--- src/rtl/ray_slab_combine_pkg.sv ---
// Float word layout and FSM encoding shared by the slab-combine stage and its bus.
package ray_slab_combine_pkg;

    localparam int FLT_W  = 27;
    localparam int EXN_HI = FLT_W;
    localparam int EXN_LO = FLT_W - 1;
    localparam int SIGN   = FLT_W - 2;

    localparam logic [1:0] EXN_NORMAL = 2'b01;

    localparam logic [2:0] ST_IDLE      = 3'd0;
    localparam logic [2:0] ST_CMP_NEAR  = 3'd1;
    localparam logic [2:0] ST_CMP_FAR   = 3'd2;
    localparam logic [2:0] ST_CMP_FINAL = 3'd3;
    localparam logic [2:0] ST_EMIT      = 3'd4;

    typedef enum logic [2:0] {
        IDLE      = ST_IDLE,
        CMP_NEAR  = ST_CMP_NEAR,
        CMP_FAR   = ST_CMP_FAR,
        CMP_FINAL = ST_CMP_FINAL,
        EMIT      = ST_EMIT
    } state_t;

endpackage

--- src/rtl/ray_slab_combine_if.sv ---
// Axis input, result output and shared-comparator signals of the slab-combine stage.
interface ray_slab_combine_if
    import ray_slab_combine_pkg::*;
#(
    parameter int WIDTH = FLT_W
);
    logic             in_valid;
    logic             in_ready;
    logic [WIDTH:0]   in_near;
    logic [WIDTH:0]   in_far;
    logic             in_last;
    logic [WIDTH:0]   cmp_a;
    logic [WIDTH:0]   cmp_b;
    logic             cmp_less;
    logic             out_valid;
    logic             out_ready;
    logic             out_hit;
    logic [WIDTH:0]   out_tnear;
    logic [WIDTH:0]   out_tfar;

    modport slave (
        input  in_valid, in_near, in_far, in_last, cmp_less, out_ready,
        output in_ready, cmp_a, cmp_b, out_valid, out_hit, out_tnear, out_tfar
    );

    modport master (
        output in_valid, in_near, in_far, in_last, cmp_less, out_ready,
        input  in_ready, cmp_a, cmp_b, out_valid, out_hit, out_tnear, out_tfar
    );
endinterface

--- src/rtl/ray_slab_combine.sv ---
// Reduces one ray's per-axis slab intervals to max(tnear)/min(tfar) through a shared
// external less-than comparator, then reports entry/exit distances and a hit flag.
module ray_slab_combine
    import ray_slab_combine_pkg::*;
#(
    parameter int WIDTH   = FLT_W,
    parameter int CMP_LAT = 3
) (
    input  logic              clk,
    input  logic              rst,
    ray_slab_combine_if.slave bus
);
    localparam int CNT_W = $clog2(CMP_LAT + 1);
    localparam logic [CNT_W-1:0] CNT_LAST = CNT_W'(CMP_LAT - 1);

    typedef logic [WIDTH:0] word_t;

    function automatic logic is_neg_normal(input word_t w);
        return (w[EXN_HI:EXN_LO] == EXN_NORMAL) && w[SIGN];
    endfunction

    state_t           state_q, state_d;
    logic [CNT_W-1:0] cnt_q, cnt_d;
    logic             first_q, first_d;
    logic             last_q, last_d;
    logic             in_ready_q, in_ready_d;
    logic             out_valid_q, out_valid_d;
    logic             hit_q, hit_d;
    word_t            cmp_a_q, cmp_a_d, cmp_b_q, cmp_b_d;
    word_t            tnear_q, tnear_d, tfar_q, tfar_d;
    word_t            acc_near_q, acc_near_d, acc_far_q, acc_far_d;
    word_t            lat_near_q, lat_near_d, lat_far_q, lat_far_d;
    word_t            far_upd;
    logic             cmp_done;
    logic             accept;

    assign cmp_done = (cnt_q == CNT_LAST);
    assign accept   = bus.in_valid && in_ready_q;

    always_comb begin
        state_d    = state_q;
        cnt_d      = cnt_q;
        first_d    = first_q;
        last_d     = last_q;
        hit_d      = hit_q;
        cmp_a_d    = cmp_a_q;
        cmp_b_d    = cmp_b_q;
        tnear_d    = tnear_q;
        tfar_d     = tfar_q;
        acc_near_d = acc_near_q;
        acc_far_d  = acc_far_q;
        lat_near_d = lat_near_q;
        lat_far_d  = lat_far_q;
        far_upd    = acc_far_q;

        case (state_q)
            IDLE: begin
                if (accept) begin
                    if (first_q) begin
                        acc_near_d = bus.in_near;
                        acc_far_d  = bus.in_far;
                        if (bus.in_last) begin
                            // A one-axis ray goes straight to the far-vs-near ordering check.
                            cmp_a_d = bus.in_far;
                            cmp_b_d = bus.in_near;
                            cnt_d   = '0;
                            state_d = CMP_FINAL;
                        end else begin
                            first_d = 1'b0;
                        end
                    end else begin
                        lat_near_d = bus.in_near;
                        lat_far_d  = bus.in_far;
                        last_d     = bus.in_last;
                        cmp_a_d    = acc_near_q;
                        cmp_b_d    = bus.in_near;
                        cnt_d      = '0;
                        state_d    = CMP_NEAR;
                    end
                end
            end
            CMP_NEAR: begin
                if (cmp_done) begin
                    if (bus.cmp_less) acc_near_d = lat_near_q;
                    cmp_a_d = lat_far_q;
                    cmp_b_d = acc_far_q;
                    cnt_d   = '0;
                    state_d = CMP_FAR;
                end else begin
                    cnt_d = cnt_q + CNT_W'(1);
                end
            end
            CMP_FAR: begin
                if (cmp_done) begin
                    far_upd   = bus.cmp_less ? lat_far_q : acc_far_q;
                    acc_far_d = far_upd;
                    cnt_d     = '0;
                    if (last_q) begin
                        cmp_a_d = far_upd;
                        cmp_b_d = acc_near_q;
                        state_d = CMP_FINAL;
                    end else begin
                        state_d = IDLE;
                    end
                end else begin
                    cnt_d = cnt_q + CNT_W'(1);
                end
            end
            CMP_FINAL: begin
                if (cmp_done) begin
                    // Zero tfar carries exception 00, so it never counts as negative.
                    hit_d   = !bus.cmp_less && !is_neg_normal(acc_far_q);
                    tnear_d = acc_near_q;
                    tfar_d  = acc_far_q;
                    state_d = EMIT;
                end else begin
                    cnt_d = cnt_q + CNT_W'(1);
                end
            end
            EMIT: begin
                if (bus.out_ready) begin
                    first_d = 1'b1;
                    state_d = IDLE;
                end
            end
            default: state_d = IDLE;
        endcase

        in_ready_d  = (state_d == IDLE);
        out_valid_d = (state_d == EMIT);
    end

    always_ff @(posedge clk or negedge rst) begin
        if (!rst) begin
            state_q     <= IDLE;
            cnt_q       <= '0;
            first_q     <= 1'b1;
            last_q      <= 1'b0;
            in_ready_q  <= 1'b0;
            out_valid_q <= 1'b0;
            hit_q       <= 1'b0;
            cmp_a_q     <= '0;
            cmp_b_q     <= '0;
            tnear_q     <= '0;
            tfar_q      <= '0;
        end else begin
            state_q     <= state_d;
            cnt_q       <= cnt_d;
            first_q     <= first_d;
            last_q      <= last_d;
            in_ready_q  <= in_ready_d;
            out_valid_q <= out_valid_d;
            hit_q       <= hit_d;
            cmp_a_q     <= cmp_a_d;
            cmp_b_q     <= cmp_b_d;
            tnear_q     <= tnear_d;
            tfar_q      <= tfar_d;
        end
    end

    // Accumulators are always rewritten by a ray's first axis before being read.
    always_ff @(posedge clk) begin
        acc_near_q <= acc_near_d;
        acc_far_q  <= acc_far_d;
        lat_near_q <= lat_near_d;
        lat_far_q  <= lat_far_d;
    end

    assign bus.in_ready  = in_ready_q;
    assign bus.out_valid = out_valid_q;
    assign bus.out_hit   = hit_q;
    assign bus.out_tnear = tnear_q;
    assign bus.out_tfar  = tfar_q;
    assign bus.cmp_a     = cmp_a_q;
    assign bus.cmp_b     = cmp_b_q;

endmodule
--- src/flat_wrapper.sv ---
// flat-port wrapper written by rule: the top's interface ports become plain ports
module ray_slab_combine_flat import ray_slab_combine_pkg::*;
#(
    parameter int WIDTH   = FLT_W,
    parameter int CMP_LAT = 3
)
  (clk, rst, bus_in_valid, bus_in_near, bus_in_far, bus_in_last, bus_cmp_less, bus_out_ready, bus_in_ready, bus_cmp_a, bus_cmp_b, bus_out_valid, bus_out_hit, bus_out_tnear, bus_out_tfar);
  ray_slab_combine_if #(.WIDTH(WIDTH)) bus_i ();
  input  logic clk;
  input  logic rst;
  input wire logic [$bits(bus_i.in_valid)-1:0] bus_in_valid;
  input wire logic [$bits(bus_i.in_near)-1:0] bus_in_near;
  input wire logic [$bits(bus_i.in_far)-1:0] bus_in_far;
  input wire logic [$bits(bus_i.in_last)-1:0] bus_in_last;
  input wire logic [$bits(bus_i.cmp_less)-1:0] bus_cmp_less;
  input wire logic [$bits(bus_i.out_ready)-1:0] bus_out_ready;
  output wire logic [$bits(bus_i.in_ready)-1:0] bus_in_ready;
  output wire logic [$bits(bus_i.cmp_a)-1:0] bus_cmp_a;
  output wire logic [$bits(bus_i.cmp_b)-1:0] bus_cmp_b;
  output wire logic [$bits(bus_i.out_valid)-1:0] bus_out_valid;
  output wire logic [$bits(bus_i.out_hit)-1:0] bus_out_hit;
  output wire logic [$bits(bus_i.out_tnear)-1:0] bus_out_tnear;
  output wire logic [$bits(bus_i.out_tfar)-1:0] bus_out_tfar;
  assign bus_i.in_valid = bus_in_valid;
  assign bus_i.in_near = bus_in_near;
  assign bus_i.in_far = bus_in_far;
  assign bus_i.in_last = bus_in_last;
  assign bus_i.cmp_less = bus_cmp_less;
  assign bus_i.out_ready = bus_out_ready;
  assign bus_in_ready = bus_i.in_ready;
  assign bus_cmp_a = bus_i.cmp_a;
  assign bus_cmp_b = bus_i.cmp_b;
  assign bus_out_valid = bus_i.out_valid;
  assign bus_out_hit = bus_i.out_hit;
  assign bus_out_tnear = bus_i.out_tnear;
  assign bus_out_tfar = bus_i.out_tfar;
  ray_slab_combine #(.WIDTH(WIDTH), .CMP_LAT(CMP_LAT)) u_core (.clk(clk), .rst(rst), .bus(bus_i));
endmodule
--- config.mk ---
export PLATFORM = asap7
export DESIGN_NAME = ray_slab_combine_flat
export DESIGN_NICKNAME = d
export VERILOG_FILES = /design/src/rtl/ray_slab_combine_pkg.sv /design/src/rtl/ray_slab_combine_if.sv /design/src/rtl/ray_slab_combine.sv /design/src/flat_wrapper.sv
export SDC_FILE = /design/constraint.sdc
export NUM_CORES = 1
export LEC_CHECK = 0
export BUFFER_PORTS_ARGS = -buffer_cell BUFx3_ASAP7_75t_R
export CAP_MARGIN = 20
export CORE_MARGIN = 1.5
export CORE_UTILIZATION = 63
export CORNER = TC
export CTS_BUF_LIST = BUFx8_ASAP7_75t_R BUFx16f_ASAP7_75t_R
export DETAILED_ROUTE_END_ITERATION = 6
export PLACE_DENSITY = 0.85
export RECOVER_POWER = 50
export SYNTH_ARGS = -nofsm -noshare
export SYNTH_HDL_FRONTEND = slang
export SYNTH_SLANG_ARGS = --single-unit
--- constraint.sdc ---
# times in ps, capacitances in fF
create_clock -name clk -period 930 [get_ports clk]
set_clock_uncertainty 20 [all_clocks]
set_input_delay 93 -clock clk [delete_from_list [all_inputs] [get_ports clk]]
set_output_delay 93 -clock clk [all_outputs]
set_load 1 [all_outputs]
**Word level (Yosys, flattened, before mapping)**

Index checks and enable logic that the tools add are counted.

- Add/sub/neg operators: 1
- Equal/unequal tests: 16
- Mux-type cells: 44
- Bitwise operators: 1
- Reductions and logical operators: 20

Operator list:

| cell | count |
|---|---|
| 2-to-1 mux 28 bit | 20 |
| case mux 28 bit (3 select lines) | 2 |
| case mux 28 bit (2 select lines) | 2 |
| 2-to-1 mux 3 bit | 7 |
| case mux 3 bit (5 select lines) | 1 |
| 2-to-1 mux 2 bit | 6 |
| inequality test 2 x 1 -> 1 bit (second input constant) | 5 |
| AND reduction 4 bit | 2 |
| equality test 3 x 2 -> 1 bit (second input constant) | 2 |
| equality test 3 bit (second input constant) | 2 |
| zero test 3 bit | 2 |
| inequality test 2 bit (second input constant) | 3 |
| case mux 2 bit (3 select lines) | 1 |
| AND reduction 3 bit | 2 |
| AND reduction 6 bit | 1 |
| nonzero test 2 bit | 3 |
| nonzero test 3 bit | 2 |
| AND reduction 5 bit | 1 |
| 2-to-1 mux 1 bit | 4 |
| equality test 3 x 1 -> 1 bit (second input constant) | 1 |
| logical AND 1 bit | 3 |
| inequality test 3 bit (second input constant) | 1 |
| adder 2 x 1 -> 2 bit (second input constant) | 1 |
| equality test 2 x 1 -> 1 bit (second input constant) | 1 |
| 6 further kinds | 7 |

- Flip-flop bits (word level): 234
- Bits of input ports: 62
- Output and inout port bits: 115
- Word-level logic and storage cells: 97

**Depth between registers and ports, before layout**

Gate-level depths: netlist of run 1.

- Depth after elaboration: 5
- Depth in mapped cells: 9
- Mapped depth without buffers: 5

**Worst setup path before layout of run 1**

OpenSTA, ideal clock, no wires.

- Path kind: register to register
- From: register u_core.state_q[0]
- To: register u_core.tfar_q[17], in the netlist u_core.bus.out_tfar[17]
- Library setup time: 18.8 ps
- Arrival: 266.1 ps
- Data required time: 891.2 ps
- Slack: 625.0 ps
- Cell stages (with the launch flop): 9
- Path buffers: 4
- Clock period less this slack: 305.0 ps
- Cells stage by stage: DFFASRHQNx1 -> BUFx3 -> INVx2 -> AND2x2 -> AND4x1 -> BUFx3 -> BUFx6f -> BUFx2 -> OA21x2

- Cells in the longest elaborated chain, start to end: 2

RTL lines:

| what | RTL line | source |
|---|---|---|
| start: declaration | ray_slab_combine.sv:22 | `state_t state_q, state_d;` |
| start signal: assignment | ray_slab_combine.sv:147 | `state_q <= state_d;` |
| equality test 3 x 2 -> 1 bit | ray_slab_combine.sv:56 | `case (state_q)` |
| AND reduction 2 bit (no line) | -- |  |
| end signal: assignment | ray_slab_combine.sv:157 | `tfar_q <= tfar_d;` |
| end: declaration | ray_slab_combine.sv:30 | `word_t tnear_q, tnear_d, tfar_q, tfar_d;` |

Every way passes these cells.
A chain may end at the register's enable or synchronous reset.

**Worst setup path after layout of run 1**

- From: register u_core.state_q[1]
- To: register u_core.lat_near_q[10]

- Cells in the longest elaborated chain, start to end: 2

RTL lines:

| what | RTL line | source |
|---|---|---|
| zero test 3 bit | ray_slab_combine.sv:56 |  |
| AND reduction 3 bit (no line) | -- |  |
| end signal: assignment | ray_slab_combine.sv:165 | `lat_near_q <= lat_near_d;` |
| end: declaration | ray_slab_combine.sv:32 | `word_t lat_near_q, lat_near_d, lat_far_q, lat_far_d;` |

Every way passes these cells.

==> flow_summary.toml, run 1 <==
[synth]
syn_area_um2 = 164
synth_area_leaders = "DFFASRHQNx1 (28%), DFFHQNx1 (20%), OA21x2 (7.0%)"
synthTopCellsByCount = "INVx1 (152), DFFASRHQNx1 (121), NAND2x1 (116)"
synth.most_common_cell = "INVx1"
syn-instance-count = 1148
synth_flop_cell = "DFFASRHQNx1"
ys_seq_area_frac = 0.478
synth-async-reset-ratio = 0.519
syn_avg_cell_area_um2 = 0.143
ys_ff_latch = 233
yosys.area.top_type = "DFFASRHQNx1"
synth_top_cell_area_share = 0.279
synth_warnings = 1
yosysUniqueCellTypes = 38

[timing]
tns_ps = 0
period_share = 0.550
final-setup-viol-count = 0
fin_ws_ps = 418
tightestPinTransition_ps = 365
fmax_mhz = 1950
fin_hold_ws_ps = 12.6
finalWorstPathRequiredPeriod_ps = 512
hold_viol_final = 0
drv_slew = 63
relSlewSlack = -0.140
rsz0062_at_grt = "no"

[clock_network]
cts_tree = "built"
numClockSinks = 233
path_clk_slew_ps = 16
clock_latency_ps = 82
htree_levels = 1
cts_made_buffers = 27
cts_root_buf = "BUFx8"
cts_buffer_depth = 3

[critical_path]
cp_data_required_time_ps = 984
cp.depth = 6
cp.arrival_ps = 566
reg2regPathDepth = 6
cpMaxStageDelayCell = "DFFASRHQNx1"
worstSetupStartpointType = "flip-flop"
cp-end-kind = "flip-flop"
critPathMaxStageDelay_ps = 107
cp_common_cell = "AND3x1"
path_class = "reg -> reg"
path_delay_family = "simple AND/OR/NAND/NOR gates"
crit_buf_inv = 1
worstPathCellList = "AND3x1, AND3x1, AND2x4, BUFx3, NOR2x1, AO21x1"
critPathMaxFanout = 65

[drt]
drt_iter0_drc = 264
first_pass_iters = 4
wl_per_cell_um = 2.35
wl_um = 3610
drc_errors = 0
antenna_left = 0
viasPerCell = 7.54
route.vias.total = 11600

[placement]
place.detailed.hpwl_um = 2420
portBuffers = 176
place_ws_ps = 459
gp_congestion = 0.569

[global_route]
grt_pass1_vias = 10500
grt_first_pass_wirelength_um = 5620
grt_usage = 0.116
grt_max_degree = 68
overflow = 0

[floorplanning]
die_w_um = 19.1
initial_core_util = 0.641
die_h_um = 19.1
rows = 59
coreArea_um2 = 256
dieArea_um2 = 367
io_pins = 177

[min_path]
min_path_cells = 2
hold_path_class = "in -> reg"

[flow_run]
cap_violations = 0

[final_layout]
diodes = 0
drive_above_1_share = 0.349
area_delta_synth_final_pct = 14.0
nets = 1462

[outcome]
violations = "max-slew violations"
status = "complete, but fails checks"

[power_and_ir_drop]
vdd_drop_max_mv = 4.00
power_density_mw_per_mm2 = 9400
leakage_nw = 135
per-stage QoR:
stage / cell area, um^2 / total power, mW / util / instances
detailed placement: 182 / 1.57 / 0.711 / 1488
global route: 187 / 1.82 / 0.731 / 1538
CTS: 189 / 1.79 / 0.737 / 1537
floorplan: 170 / 1.38 / - / 1268
finish: 187 / 1.76 / 0.731 / 1538
global placement: 182 / 1.55 / 0.710 / 1487
path summary, 6_finish.rpt:
path | slack (ps) | endpoint | startpoint
max in group asynchronous | 634 | u_core.bus.cmp_b[24]$_DFFE_PN0P_ | rst
max | 418 | u_core.lat_near_q[10]$_DFFE_PP_ | u_core.state_q[1]$_DFF_PN0_
min | 13 | u_core.lat_near_q[1]$_DFFE_PP_ | bus_in_near[1]
max reg2reg | 418 | u_core.lat_near_q[10]$_DFFE_PP_ | u_core.state_q[1]$_DFF_PN0_
min in group asynchronous | 40 | u_core.bus.out_tfar[12]$_DFFE_PN0P_ | rst
min reg2reg | 45 | u_core.acc_near_q[1]$_DFFE_PP_ | u_core.acc_near_q[1]$_DFFE_PP_
timing repair:
action | 4_1_cts | 5_1_grt
endpoints found under the hold margin | 0 | 1
hold buffers | 0 | 1
resized for setup | 0 | 0
setup buffers | 0 | 0
routing by layer:
metal  wire length, um  share of wire  vias up  global-route usage
M1                   -              -     4251                   -
M2                1280           0.35     6303               0.280
M3                1670           0.46      895               0.224
M4                 476           0.13      152              0.0332
M5                 184          0.051        0              0.0363
M6                   0              0        0                   0
M7                   0              0        -                   0
layout by cell type (no fill, tap or decap), drive strengths merged:
cell	netlist	layout
DFFHQN	112	112
XOR2	1	1
NOR3	1	1
OA22	28	28
AND3	3	3
AO21	63	63
BUF	86	221
AOI221	1	1
AO222	1	1
OR4	5	5
OAI22	56	56
AO32	1	1
AND4	4	4
XNOR2	1	1
NAND2	116	116
NOR2	59	59
TIEHI	1	121
AOI21	58	58
OA211	31	31
OAI21	4	4
CKINVDC	0	1
OR2	2	2
AND2	62	62
OA21	113	113
OA222	28	28
AO221	1	1
OR3	33	33
DFFASRHQN	121	121
OA31	1	1
INV	155	171
cell families (layout without fill, tap and decap cells):
kind of cell / Yosys count / in the layout / synth area share
other cells: 1 / 121 / 0.000266
buf+inv: 241 / 393 / 0.0867
flops: 233 / 233 / 0.478
compound gates: 386 / 386 / 0.279
xor+xnor: 2 / 2 / 0.00204
simple gates: 285 / 285 / 0.153
flip-flops by register name, summed over array words and instances (netlist names):
name and count:
u_core.cnt_q 2, u_core.last_q 1, u_core.lat_far_q 28, u_core.bus.out_tfar 28
u_core.bus.out_hit 1, u_core.bus.cmp_b 28, u_core.acc_near_q 28, u_core.bus.in_ready 1
u_core.first_q 1, u_core.lat_near_q 28, u_core.bus.out_tnear 28, u_core.acc_far_q 28
u_core.bus.cmp_a 28, u_core.bus.out_valid 1, u_core.state_q 2
where the power goes:
part / switching [mW] / internal [mW]
Clock: 0.104 / 0.120
Combinational: 0.412 / 0.433
Sequential: 0.131 / 0.561
final cells by class:
class / count / area (um^2)
sequential: 233 / 78.5
multi-input combinational: 673 / 71.5
fill: 1405 / 69.0
timing repair buffer: 189 / 15.0
inverter: 155 / 6.88
clock buffer: 32 / 5.60
tie: 121 / 5.29
tap: 118 / 3.44
clock inverter: 17 / 1.05
Power figures use the tool's default switching activity.
==> inputs of run 2 (changes only) <==
Settings changed: ABC_AREA set to 1, CORE_UTILIZATION 63 to 54, PLACE_DENSITY 0.85 to 0.76.
Clock period 930 ps to 430 ps, I/O delays scaled along.
==> flow_summary.toml, run 2 <==
[outcome]
status = "complete, but fails checks"
violations = "max-slew violations"

[placement]
portBuffers = 176
gp_congestion = 0.573
place.detailed.hpwl_um = 3090
dpl.cell_count = 1811

[clock_network]
cts_buffer_depth = 3
ctsHoldBuffers = 190
clock_latency_ps = 83
htree_levels = 1
path_clk_slew_ps = 15
cts_root_buf = "BUFx8"
cts_setup_buffers = 0
cts_tree = "built"
cts_made_buffers = 28
numClockSinks = 233
post_cts_resized = 0

[synth]
synth_top_cell_area_share = 0.243
syn-instance-count = 1457
synth.most_common_cell = "OAI21x1"
ys_seq_area_frac = 0.416
syn_avg_cell_area_um2 = 0.130
ys_ff_latch = 233
yosys.area.top_type = "DFFASRHQNx1"
yosysUniqueCellTypes = 28
synth-async-reset-ratio = 0.519
synth_flop_cell = "DFFASRHQNx1"
synthTopCellsByCount = "OAI21x1 (344), INVx1 (236), NOR2x1 (156)"
synth_area_leaders = "DFFASRHQNx1 (24%), OAI21x1 (21%), DFFHQNx1 (17%)"
syn_area_um2 = 189
synth_warnings = 1

[final_layout]
area_delta_synth_final_pct = 20.1
final_common_cell = "OAI21x1"
final_cells = 2053
drive_above_1_share = 0.251
nets = 1957
final_cell_mix = "OAI21x1 (344), BUFx2 (304), INVx1 (249)"
diodes = 0

[drt]
route.vias.total = 14400
wl_per_cell_um = 2.26
wl_m4_um = 577
wl_um = 4650
drt_iter0_drc = 286
viasPerCell = 7.00
wl_m3_um = 2290
drt-m2-wl_um = 1620
drc_errors = 0
first_pass_iters = 4
antenna_left = 0

[critical_path]
critPathMaxFanout = 60
worstSetupStartpointType = "flip-flop"
cp.arrival_ps = 425
cp-end-kind = "flip-flop"
critPathMaxStageDelay_ps = 90
crit_buf_inv = 3
path_delay_family = "buffers and inverters"
cp_data_required_time_ps = 473
worstPathCellList = "INVx2, NOR2x2, AND4x1, BUFx6f, NAND2x1, BUFx2, OAI21x1"
path_class = "reg -> reg"
cpMaxStageDelayCell = "DFFASRHQNx1"

[floorplanning]
io_pins = 177
initial_core_util = 0.550
coreArea_um2 = 343
dieArea_um2 = 471
die_w_um = 21.7
die_h_um = 21.7
rows = 68

[timing]
period_share = 0.889
hold_viol_final = 0
drv_slew = 49
final-setup-viol-count = 0
finalWorstPathRequiredPeriod_ps = 382
rsz0062_at_grt = "no"
fin_hold_ws_ps = 3.01
fmax_mhz = 2620
tightestPinTransition_ps = 344
tns_ps = 0
relSlewSlack = -0.0739

[power_and_ir_drop]
power_density_mw_per_mm2 = 18700
vdd_drop_max_mv = 7.43
leakage_nw = 168

[global_route]
grt_pass1_vias = 13300
grt_first_pass_wirelength_um = 7220
grt_max_degree = 64
grt_usage = 0.118
overflow = 0

[min_path]
hold_path_class = "in -> reg"

[flow_run]
cap_violations = 0
[run 2: cell types whose count changed in the layout (fill, tap and decap cells not counted), moves of 31 or more]
| cell | previous run | this run |
|---|---|---|
| NOR2x1 | 59 | 156 |
| OA21x2 | 113 | 1 |
| AND2x2 | 61 | 30 |
| OA211x2 | 31 | 0 |
| INVx1 | 168 | 249 |
| OAI21x1 | 4 | 344 |
| AND3x1 | 2 | 58 |
| BUFx2 | 110 | 304 |
| AO21x1 | 62 | 117 |
[run 2: through the flow]
step / utilization / setup slack, ps / power [mW] / instance area (um^2)
detailed placement: 0.605 / 66.7 / 3.72 / 208
CTS: 0.666 / 66.8 / 4.30 / 229
global route: 0.661 / 38.4 / 4.40 / 227
finish: 0.661 / 47.9 / 4.24 / 227
floorplan: - / 133 / 3.28 / 194
global placement: 0.605 / 72.4 / 3.69 / 208
[run 2: cells by family (layout without fill, tap and decap cells)]
| kind of cell | after synthesis | after routing | synth area share |
|---|---|---|---|
| other | 1 | 121 | 0.000232 |
| buffers and inverters | 347 | 687 | 0.105 |
| flip-flops | 233 | 233 | 0.416 |
| AND/OR/NAND/NOR | 354 | 354 | 0.170 |
| AO/OA/AOI/OAI | 522 | 522 | 0.309 |
[run 2: final cells by class]
type | count | area, um^2
Multi-Input combinational cell | 876 | 90.4
Tap cell | 136 | 3.97
Inverter | 240 | 10.6
Clock inverter | 15 | 0.671
Timing Repair Buffer | 395 | 30.9
Clock buffer | 37 | 6.47
Fill cell | 1891 | 116
Tie cell | 121 | 5.29
Sequential cell | 233 | 78.5
[run 2: worst min-delay path: cells and delay by family]
| family | cells | cell delay [ps] |
|---|---|---|
| buffers and inverters | 3 | 53 |
| AO/OA/AOI/OAI | 1 | 8 |
| AND/OR/NAND/NOR | 1 | 14 |
[run 2: worst paths after layout]
kind | cells after the start | slack (ps) | from | end
setup / recovery | 7 | 48 | u_core.state_q[1]$_DFF_PN0_ | u_core.lat_far_q[19]$_DFFE_PP_
min in group asynchronous | 3 | 37 | rst | u_core.bus.cmp_b[2]$_DFFE_PN0P_
max in group asynchronous | 4 | 195 | rst | u_core.bus.out_tnear[15]$_DFFE_PN0P_
hold reg to reg | 1 | 31 | u_core.lat_near_q[0]$_DFFE_PP_ | u_core.lat_near_q[0]$_DFFE_PP_
hold / removal | 5 | 3 | bus_in_near[14] | u_core.lat_near_q[14]$_DFFE_PP_
setup reg to reg | 7 | 48 | u_core.state_q[1]$_DFF_PN0_ | u_core.lat_far_q[19]$_DFFE_PP_
[run 2: where the power goes]
group | switching, mW | total (mW) | leakage [nW] | internal, mW
clock network | 0.234 | 0.529 | 9.24 | 0.296
logic | 1.44 | 2.31 | 113 | 0.863
registers | 0.224 | 1.40 | 45.8 | 1.18
[run 2: layer usage]
layer  global-route usage  share of wire  vias up
M3                  0.246           0.49      979
M7                      0              0        -
M4                 0.0279           0.12      142
M2                  0.273           0.35     7839
M1                      -              -     5417
M5                 0.0239          0.033        2
M6                      0        0.00022        0
==> inputs of run 3 (changes only) <==
Settings changed: ABC_AREA 1 to 0, BUFFER_PORTS_ARGS -buffer_cell BUFx3_ASAP7_75t_R to unset, CORE_UTILIZATION 54 to 57, DONT_BUFFER_PORTS set to 1, MAX_ROUTING_LAYER set to M5, PLACE_DENSITY 0.76 to 0.75.
==> flow_summary.toml, run 3 (same netlist as run 1, synthesis figures left out) <==
[outcome]
status = "complete, but fails checks"
violations = "max-capacitance violations, max-slew violations"

[final_layout]
area_delta_synth_final_pct = 18.3
final_cell_mix = "BUFx2 (252), INVx1 (167), DFFASRHQNx1 (121), TIEHIx1 (121), NAND2x1 (116)"
diodes = 0
fin_area_um2 = 194
postLayoutCoreUtil = 0.684
final_cells = 1641
drive_above_1_share = 0.391
nets = 1557
final_common_cell = "BUFx2"
nFillCells = 1418

[global_route]
overflow = 0
grt_pass1_vias = 11000
grt_max_degree = 121
grt_first_pass_wirelength_um = 6000
grt_usage = 0.148

[drt]
drc_errors = 0
wl_m4_um = 474
wl_m3_um = 1800
first_pass_iters = 5
drt-m2-wl_um = 1420
wl_um = 3870
wl_per_cell_um = 2.36
antenna_left = 0
route.vias.total = 12100
viasPerCell = 7.36
drt_iter0_drc = 327

[power_and_ir_drop]
leakage_nw = 143
power_density_mw_per_mm2 = 19700
p_comb_frac = 0.480
p_int_mw = 2.40
switching_share = 0.371
seqPwrFrac = 0.390
vdd_drop_max_mv = 6.72
p_switching_mw = 1.42
p_clk_frac = 0.130

[timing]
fin_hold_ws_ps = 2.62
relSlewSlack = -0.887
tns_ps = 0
final-setup-viol-count = 0
hold_viol_final = 0
fmax_mhz = 2490
drv_slew = 121
rsz0062_at_grt = "no"
period_share = 0.935
tightestPinTransition_ps = 604
finalWorstPathRequiredPeriod_ps = 402

[flow_run]
cap_violations = 1

[min_path]
min_path_cells = 5
hold_path_class = "in -> reg"

[clock_network]
path_clk_slew_ps = 15
cts_setup_buffers = 0
ctsHoldBuffers = 251
htree_levels = 1
cts_made_buffers = 28
numClockSinks = 233
cts_tree = "built"
clock_latency_ps = 85
cts_root_buf = "BUFx8"
cts_buffer_depth = 3

[floorplanning]
die_h_um = 20.0
die_w_um = 20.0
coreArea_um2 = 284
initial_core_util = 0.579
dieArea_um2 = 399
rows = 62
io_pins = 177

[critical_path]
critPathMaxStageDelay_ps = 82
critPathMaxFanout = 74
worstSetupStartpointType = "flip-flop"
reg2regPathDepth = 6
path_class = "reg -> reg"
cpMaxStageDelayCell = "DFFASRHQNx1"
cp_data_required_time_ps = 473
worstPathCellList = "BUFx3, INVx2, AND2x2, AND4x1, BUFx10, OA21x2"
cp-end-kind = "flip-flop"
cp.arrival_ps = 445

[placement]
dpl.cell_count = 1336
portBuffers = 0
dpl_cell_area_um2 = 169
gp_congestion = 0.597
place.detailed.hpwl_um = 2440
==> run 3: cell count changes in the layout (fill, tap and decap cells not counted), moves of 30 or more <==
cell	previous run	this run
BUFx2	304	252
AND2x2	30	61
OAI21x1	344	4
OA21x2	1	113
INVx1	249	167
BUFx3	78	19
OA211x2	0	31
AND3x1	58	2
AO21x1	117	62
OR3x1	3	33
NOR2x1	156	59
==> run 3: final timing paths <==
check                                               start                                    to  slack (ps)
setup / recovery              u_core.state_q[0]$_DFF_PN0_  u_core.bus.out_tnear[10]$_DFFE_PN0P_          28
hold / removal                            bus_in_near[23]       u_core.acc_near_q[23]$_DFFE_PP_           3
setup reg to reg              u_core.state_q[0]$_DFF_PN0_  u_core.bus.out_tnear[10]$_DFFE_PN0P_          28
max in group asynchronous                             rst  u_core.bus.out_tnear[26]$_DFFE_PN0P_         122
min in group asynchronous                             rst            u_core.first_q$_DFFE_PN1P_           7
hold reg to reg            u_core.acc_near_q[1]$_DFFE_PP_        u_core.acc_near_q[1]$_DFFE_PP_          45
==> run 3: routing by layer <==
layer | track usage | vias up | share of wire
M7 | - | - | 0
M6 | - | 0 | 0
M5 | 0.0299 | 0 | 0.043
M4 | 0.0313 | 137 | 0.12
M3 | 0.219 | 856 | 0.47
M2 | 0.277 | 6633 | 0.37
M1 | - | 4444 | -
==> run 3: area by class of cell <==
type | count | area (um^2) | area share
flip-flops and latches | 233 | 78.5 | 0.404
multi-input cells | 673 | 71.5 | 0.368
repair buffers | 283 | 21.8 | 0.112
inverters | 155 | 6.90 | 0.0355
clock buffers | 32 | 5.74 | 0.0296
tie cells | 121 | 5.29 | 0.0272
well taps | 124 | 3.62 | 0.0186
clock inverters | 20 | 0.933 | 0.00480
==> run 3: worst max-delay path, delay by kind of cell (launching register included) <==
| kind | cells | cell delay, ps |
|---|---|---|
| flip-flops | 1 | 82 |
| buffers and inverters | 3 | 96 |
| AND/OR/NAND/NOR | 2 | 69 |
| AO/OA/AOI/OAI | 1 | 48 |
==> run 3: power by group through the flow <==
stage | logic (mW) | clock network (mW) | registers, mW
2_1_floorplan | 1.54 | 0 | 1.45
3_3_place_gp | 1.65 | 0 | 1.50
3_5_place_dp | 1.67 | 0 | 1.50
4_1_cts | 1.83 | 0.497 | 1.49
5_1_grt | 1.92 | 0.521 | 1.51
6_report | 1.83 | 0.495 | 1.49
==> run 3: through the flow <==
stage	setup WS [ps]	total power, mW
floorplan	125	2.99
global placement	59.7	3.15
detailed placement	52.9	3.17
CTS	52.5	3.81
global route	24.9	3.95
finish	28.2	3.82
